**src/rtl/dividend_reconstruct_mul.sv**
```systemverilog
// Shift-add multiply-accumulate: rebuilds a dividend as P = q*M + R from divider outputs.
// One operand bit is consumed per RUN cycle; start/busy/done handshake.
module dividend_reconstruct_mul #(
  parameter int unsigned N = 4
) (
  input  logic           clk,
  input  logic           rst,
  input  logic           start,
  input  logic [N-1:0]   q,
  input  logic [N:0]     M,
  input  logic [N:0]     R,
  output logic           busy,
  output logic           done,
  output logic [2*N:0]   P
);

  localparam int unsigned CntW = $clog2(N + 1);
  localparam int unsigned PW   = 2 * N + 1;

  typedef enum logic [1:0] {StIdle, StRun, StDone} state_e;

  state_e          state_q, state_d;
  logic [N:0]      mreg_q, mreg_d;
  logic [N-1:0]    qreg_q, qreg_d;
  logic [PW-1:0]   acc_q, acc_d;
  logic [CntW-1:0] cnt_q, cnt_d;
  logic [PW-1:0]   p_q, p_d;

  logic [PW-1:0]   addend;
  logic [PW-1:0]   sum;

  always_comb begin
    state_d = state_q;
    mreg_d  = mreg_q;
    qreg_d  = qreg_q;
    acc_d   = acc_q;
    cnt_d   = cnt_q;
    p_d     = p_q;

    // Partial product for the current multiplier bit, aligned by iteration count.
    addend = qreg_q[0] ? ({{N{1'b0}}, mreg_q} << cnt_q) : '0;
    sum    = acc_q + addend;

    unique case (state_q)
      StIdle, StDone: begin
        if (start) begin
          mreg_d  = M;
          qreg_d  = q;
          acc_d   = {{N{1'b0}}, R};
          cnt_d   = '0;
          state_d = StRun;
        end else begin
          state_d = StIdle;
        end
      end
      StRun: begin
        acc_d  = sum;
        qreg_d = qreg_q >> 1;
        cnt_d  = cnt_q + CntW'(1);
        if (cnt_q == CntW'(N - 1)) begin
          p_d     = sum;
          state_d = StDone;
        end
      end
      default: state_d = StIdle;
    endcase
  end

  always_ff @(posedge clk) begin
    if (!rst) begin
      state_q <= StIdle;
      mreg_q  <= '0;
      qreg_q  <= '0;
      acc_q   <= '0;
      cnt_q   <= '0;
      p_q     <= '0;
    end else begin
      state_q <= state_d;
      mreg_q  <= mreg_d;
      qreg_q  <= qreg_d;
      acc_q   <= acc_d;
      cnt_q   <= cnt_d;
      p_q     <= p_d;
    end
  end

  assign busy = (state_q == StRun);
  assign done = (state_q == StDone);
  assign P    = p_q;

endmodule

```
**config.mk**
```make
export PLATFORM = ihp-sg13g2
export DESIGN_NAME = dividend_reconstruct_mul
export DESIGN_NICKNAME = d
export VERILOG_FILES = /design/src/rtl/dividend_reconstruct_mul.sv
export SDC_FILE = /design/constraint.sdc
export NUM_CORES = 1
export LEC_CHECK = 0
export ABC_AREA = 1
export BUFFER_PORTS_ARGS = -buffer_cell sg13g2_buf_2
export CAP_MARGIN = 25
export CORE_UTILIZATION = 40
export DETAILED_ROUTE_END_ITERATION = 10
export PLACE_DENSITY = 0.66
export RECOVER_POWER = 50
export SETUP_SLACK_MARGIN = 0.4
export SYNTH_ARGS = -nofsm -noshare
export SYNTH_HDL_FRONTEND = slang
export SYNTH_SLANG_ARGS = --single-unit
```
**constraint.sdc**
```tcl
create_clock -name clk -period 3.6 [get_ports clk]
set_input_delay 0.36 -clock clk [delete_from_list [all_inputs] [get_ports clk]]
set_output_delay 0.36 -clock clk [all_outputs]
set_load 0.02 [all_outputs]
```
==> flow_summary.ini, run 1 <==
[worst_setup_path]
timing.reg2reg.worst_path_depth = 18
worst_ep_arrival_time_ns = 1.89
reg2reg_setup_slack_ns = 1.81
path_class = flop to flop
rr_endpoint = acc_q[7]
worst_ep_required_time_ns = 3.70
reg_to_reg_start = qreg_q[0]
critical_path_maximum_fanout = 8
timing.critical_path.to_type = flop
startpoint_type = flop
critical_path.startpoint = qreg_q[0]

[outcome]
status = finished, final reports clean

[route]
vias_per_cell = 5.251
dr_total_vias = 1612
wire_per_inst_um = 18.94
wl_metal3_um = 2701
detail-route-antenna-nets = 0
routedLengthmetal2_um = 3067
detailedRoute.firstPassIterationCount = 4
drtIter0Drc = 119
totalWireLength_um = 5816
route.metal4.wl_um = 47
drcViolationCount = 0

[place]
dpl_hpwl_um = 4727
dp.cells = 298
port-buffer-count = 27
globalplace.congestion = 0.4862
postPlaceCellArea_um2 = 3852

[final_layout]
drive_gt1_share_pct = 13.03
fillers = 489
antenna-diode-count = 0
multiInputGateArea_um2 = 1548
regArea_um2 = 1568
design_area_um2 = 3964
final_net_count = 326
layout-area-overhead-vs-synth_pct = 17.60
final_cell_count_no_fill = 307

[floorplanning]
dieArea_um2 = 16080
fp.dieW_um = 126.8
start_util_pct = 42.52
boundaryPins = 28
nWellTaps = 0
die_h_um = 126.8
rows = 23
core_area_um2 = 7929

[global_routing]
first_pass_grt_wire_length_um = 9511
antenna_found_initial = 0
first_global_vias = 1677
grt_start_max_net_pins = 9
globalRouteTotalUtil_pct = 5.471
globalRoute.totalOverflow = 0

[min_path]
hp-class = flop to flop
min_delay_worst_endpoint = mreg_q[1]
timing.hold.worst_path_depth = 2
hold_path.startpoint = mreg_q[1]

[pwr]
power_frac_clock_pct = 22.8
worst_voltage_drop_across_the_vdd_grid_mv = 2.384
leakage_nw = 259.2
seq_power_share_pct = 67.2
intPower_w = 0.0006179
p_switching_w = 0.0001374
pwr-share-comb_pct = 10.0
pwr_density_cell_nw_per_um2 = 190.6
netSwitchingFraction_pct = 18.19

[sta]
maxSlewViolCount = 0
min_period_ns = 1.791
number_of_setup_violations_in_the_final_report = 0
finalClockSkew_ns = 0.004253
fmaxAchievable_mhz = 558.5
finalCritPeriodShare_pct = 49.74
rsz0062_at_grt = no
fanout_violations = 0
final_number_of_hold_violating_endpoints = 0
setup_total_negative_slack_ns = 0
hold-worst-slack_ns = 0.3071
tightest_slew_ns = 0.2807
slew_margin_rel_pct = 88.81

[flow_run]
max-cap-violations = 0

[clock_network]
clkSlewWorstSetupHoldPaths_ns = 0.04
clock_tree.htree_level_count = 3
ctsHoldBuffers = 0
clock_tree_sinks = 32
cts_tree = built
cts_buffer_depth = 2
post_cts_setup_repair_bufs = 0
clk_latency_ns = 0.23
cts_made_buffers = 9
postCtsResizedCells = 0
cts_root_buffer = sg13g2_buf_4

[synthesis]
number_of_warnings_printed_during_yosys_synthesis = 1
synth-seq-area-share_pct = 46.50
synth.avg_cell_area_um2 = 14.28
post_synth_instance_area_um2 = 3371
netlist_instances = 236
synth_seq_cells = 32
synth.lib_cells_used.distinct = 26
[cell families (layout without fill, tap and decap cells)]
kind of cell	Yosys count	in the layout	synth area share [%]
compound gates	66	66	19.21
other cells	1	32	0.2153
flops	32	32	46.50
simple gates	86	86	21.10
buf+inv	38	78	7.374
xor+xnor	13	13	5.597
[cells in the final DEF, fill, tap and decap left out]
| cell | count |
|---|---|
| sg13g2_a21o_1 | 7 |
| sg13g2_a21oi_1 | 28 |
| sg13g2_a21oi_2 | 1 |
| sg13g2_a221oi_1 | 3 |
| sg13g2_a22oi_1 | 1 |
| sg13g2_and2_1 | 1 |
| sg13g2_buf_1 | 23 |
| sg13g2_buf_2 | 17 |
| sg13g2_buf_4 | 9 |
| sg13g2_dfrbpq_1 | 32 |
| sg13g2_inv_1 | 27 |
| sg13g2_inv_2 | 1 |
| sg13g2_inv_4 | 1 |
| sg13g2_nand2_1 | 38 |
| sg13g2_nand2_2 | 8 |
| sg13g2_nand2b_1 | 2 |
| sg13g2_nand3_1 | 10 |
| sg13g2_nand4_1 | 1 |
| sg13g2_nor2_1 | 12 |
| sg13g2_nor2_2 | 3 |
| sg13g2_nor2b_1 | 2 |
| sg13g2_nor3_1 | 9 |
| sg13g2_o21ai_1 | 26 |
| sg13g2_tiehi | 32 |
| sg13g2_xnor2_1 | 2 |
| sg13g2_xor2_1 | 11 |
[layer usage]
metal   GRT usage [%]  vias up  share of wire, %
Metal2          13.18      692                53
Metal5              0        -                 0
Metal3          9.156       11                46
Metal4              0        0              0.81
Metal1              -      909                 -
[worst max-delay path, stage by stage (launching register included)]
cell	delay (ns)
sg13g2_dfrbpq_1	0.21
sg13g2_inv_4	0.04
sg13g2_nor2_2	0.06
sg13g2_buf_1	0.17
sg13g2_nand3_1	0.17
sg13g2_nor2_2	0.11
sg13g2_a21oi_2	0.09
sg13g2_o21ai_1	0.14
sg13g2_nand2_1	0.09
sg13g2_nand2_2	0.05
sg13g2_nand2_2	0.05
sg13g2_nand2_2	0.04
sg13g2_nand2_2	0.05
sg13g2_nand2_2	0.04
sg13g2_nand2_2	0.05
sg13g2_nand2_2	0.05
sg13g2_xor2_1	0.13
sg13g2_nand2_1	0.07
sg13g2_a21oi_1	0.07
[power groups by stage]
stage          Sequential, W  Clock (W)  Combinational (W)
2_1_floorplan       0.000511          0          0.0000555
3_3_place_gp        0.000513          0          0.0000738
3_5_place_dp        0.000513          0          0.0000752
4_1_cts             0.000508   0.000178          0.0000754
5_1_grt             0.000509   0.000193          0.0000859
6_report            0.000508   0.000172          0.0000755
[worst max-delay path by stage]
stage | endpoint | slack, ns | depth (start not counted)
after CTS | acc_q[8] | 1.81 | 19
final | acc_q[7] | 1.81 | 18
after global placement | acc_q[8] | 1.86 | 19
after floorplan | acc_q[8] | 2.08 | 18
after detailed placement | acc_q[8] | 1.82 | 19
after global routing | acc_q[8] | 1.59 | 20
[through the flow]
stage	total power, W	util [%]	setup WS (ns)
5_1_grt	0.0007872	50.00	1.587
3_5_place_dp	0.0005882	48.58	1.819
3_3_place_gp	0.0005866	48.58	1.860
2_1_floorplan	0.0005665	-	2.080
6_report	0.0007556	50.00	1.809
4_1_cts	0.0007612	50.23	1.808
[Yosys cell counts]
master           count  area [um^2]
sg13g2_nand2_1      38        275.8
sg13g2_dfrbpq_1     32         1568
sg13g2_a21oi_1      28        254.0
sg13g2_inv_1        27        147.0
sg13g2_o21ai_1      26        235.9
sg13g2_nor2_1       12        87.09
sg13g2_xor2_1       11        159.7
sg13g2_nand3_1      10        90.72
sg13g2_nor3_1        9        81.65
sg13g2_nand2_2       8        87.09
sg13g2_a21o_1        7        88.91
sg13g2_buf_1         7        50.80
sg13g2_a221oi_1      3        43.55
sg13g2_nor2_2        3        32.66
sg13g2_nand2b_1      2        18.14
sg13g2_nor2b_1       2        18.14
sg13g2_xnor2_1       2        29.03
sg13g2_a21oi_2       1        14.52
sg13g2_a22oi_1       1        10.85
sg13g2_and2_1        1        9.072
sg13g2_buf_2         1        9.072
sg13g2_buf_8         1        23.59
sg13g2_inv_2         1        7.258
sg13g2_inv_4         1        10.89
sg13g2_nand4_1       1        10.89
sg13g2_tiehi         1        7.258
[flip-flops by register name, indices dropped and copies added (netlist names)]
register and flops:
P 9, acc_q 9, mreg_q 5, qreg_q 4, cnt_q 3, state_q 2
[cell type report]
class	instances	area share, %
clock buffer	9	3.295
tie	32	5.858
inverter	29	4.165
multi-input combinational	165	39.04
sequential	32	39.54
timing repair buffer	40	8.101
No activity file was read; power rests on OpenSTA's default activity.
==> inputs of run 2 (changes only) <==
clock period = 1.7 ns   (was 3.6 ns; I/O delays follow)
==> flow_summary.ini, run 2 (synthesis results as in run 1) <==
[final_layout]
design_area_um2 = 4456
layout-area-overhead-vs-synth_pct = 32.19
layout_commonest_cell = sg13g2_buf_1
final_cell_count_no_fill = 359
final_net_count = 371
antenna-diode-count = 0
most-common-layout-cells = sg13g2_buf_1, sg13g2_tiehi, sg13g2_dfrbpq_1, sg13g2_nand2_1
drive_gt1_share_pct = 17.83

[pwr]
leakage_nw = 228.0
pwr-share-comb_pct = 11.2
seq_power_share_pct = 63.5
netSwitchingFraction_pct = 19.04
pwr_density_cell_nw_per_um2 = 381.6
intPower_w = 0.001377
worst_voltage_drop_across_the_vdd_grid_mv = 2.301
power_frac_clock_pct = 25.3
p_switching_w = 0.0003238

[sta]
fmaxAchievable_mhz = 606.8
tightest_slew_ns = 0.2380
setup_total_negative_slack_ns = 0
maxSlewViolCount = 0
number_of_setup_violations_in_the_final_report = 0
finalClockSkew_ns = 0.006704
finalCritPeriodShare_pct = 96.95
fanout_violations = 0
min_period_ns = 1.648
final_number_of_hold_violating_endpoints = 0
slew_margin_rel_pct = 90.51
rsz0062_at_grt = yes

[route]
drtIter0Drc = 74
highest-signal-layer = Metal4
wire_per_inst_um = 17.97
drcViolationCount = 0
routedLengthmetal2_um = 3340
detail-route-antenna-nets = 0
route.metal4.wl_um = 121
wl_metal3_um = 2990
vias_per_cell = 5.128
dr_total_vias = 1841
detailedRoute.firstPassIterationCount = 4
totalWireLength_um = 6451

[floorplanning]
rows = 23
fp.dieW_um = 126.8
boundaryPins = 28
start_util_pct = 42.52
core_area_um2 = 7929
die_h_um = 126.8
dieArea_um2 = 16080
nWellTaps = 0

[clock_network]
ctsHoldBuffers = 0
cts_tree = built
clkSlewWorstSetupHoldPaths_ns = 0.04
cts_buffer_depth = 2
cts_root_buffer = sg13g2_buf_4
clk_latency_ns = 0.23
clock_tree.htree_level_count = 3
clock_tree_sinks = 32
cts_made_buffers = 9

[worst_setup_path]
critical_path_maximum_fanout = 7
startpoint_type = flop
worst_ep_required_time_ns = 1.81
worst_ep_arrival_time_ns = 1.76
reg2reg_setup_slack_ns = 0.05
critical_path_cell_by_cell = inv_4 -> nand2_2 -> nand2_2 -> nand3_1 -> nor2_2 -> a21oi_2 -> buf_1 -> buf_1 -> buf_1 -> buf_1 -> buf_1 -> buf_1 -> buf_1 -> buf_1 -> buf_2 -> xor2_1 -> o21ai_1 -> a21oi_1
crit_top_cell = sg13g2_buf_1
rr_endpoint = acc_q[2]
path_class = flop to flop
timing.critical_path.to_type = flop
slowest_delay_ns = 0.23
timing.reg2reg.worst_path_depth = 18
slowest_stage = sg13g2_dfrbpq_2
reg_to_reg_start = cnt_q[0]

[min_path]
min_delay_worst_endpoint = P[0]
hp-class = input port to flop
hold_path.startpoint = rst
timing.hold.worst_path_depth = 3

[global_routing]
globalRoute.totalOverflow = 0
antenna_found_initial = 0
globalRouteTotalUtil_pct = 6.126
first_pass_grt_wire_length_um = 10660
first_global_vias = 1823
grt_start_max_net_pins = 9

[place]
dp.cells = 305
globalplace.congestion = 0.4717
dpl_hpwl_um = 4840
port-buffer-count = 27
postPlaceCellArea_um2 = 3921

[outcome]
status = finished, final reports clean

[flow_run]
max-cap-violations = 0
## run 2: routing by layer
layer,vias up,GRT usage [%]
Metal5,-,0
Metal3,25,9.874
Metal1,1016,-
Metal4,0,0
Metal2,800,15.26
## run 2: worst max path at each step
stage,slack (ns),endpoint,from,cells after the start
after floorplan,0.19,acc_q[8],qreg_q[0],18
after global placement,0.07,acc_q[7],cnt_q[0],18
after detailed placement,0.0007,acc_q[7],cnt_q[0],18
after CTS,0.12,acc_q[7],cnt_q[0],18
after global routing,-0.09,acc_q[1],cnt_q[0],17
final,0.05,acc_q[2],cnt_q[0],18
## run 2: repair_timing
action / CTS / global route
pin swaps: 13 / 5
resized for setup: 18 / 7
setup buffers: 32 / 6
cloned: 0 / 0
setup endpoints to repair: 13 / 18
## run 2: power by group through the flow
stage               combinational, W  clock [W]  sequential (W)
global route                0.000216   0.000480         0.00108
detailed placement          0.000161          0         0.00109
global placement            0.000160          0         0.00109
floorplan                   0.000117          0         0.00108
CTS                         0.000183   0.000444         0.00108
finish                      0.000191   0.000430         0.00108
## run 2: final cells by class
| type | count | area [um^2] |
|---|---|---|
| multi-input cells | 165 | 1615 |
| inverters | 29 | 170.6 |
| clock buffers | 16 | 181.4 |
| fillers | 493 | 3473 |
| repair buffers | 85 | 685.8 |
| tie cells | 32 | 232.2 |
| flip-flops and latches | 32 | 1571 |
## run 2: metrics by stage
step | worst slack, ns | hold WS [ns] | util [%] | power [W]
2_1_floorplan | 0.1949 | 0.2758 | - | 0.001200
3_3_place_gp | 0.06924 | 0.2921 | 49.45 | 0.001248
3_5_place_dp | 0.0006778 | 0.3001 | 49.45 | 0.001250
4_1_cts | 0.1196 | 0.1164 | 55.56 | 0.001706
5_1_grt | -0.08616 | 0.1107 | 56.20 | 0.001777
6_report | 0.05191 | 0.1296 | 56.20 | 0.001701
## run 2: critical path: cells and delay by family, from the launching register on
| family | cells | cell delay (ns) |
|---|---|---|
| AO/OA/AOI/OAI | 3 | 0.23 |
| buffers and inverters | 10 | 0.63 |
| XOR/XNOR | 1 | 0.12 |
| AND/OR/NAND/NOR | 4 | 0.34 |
| flip-flops | 1 | 0.23 |
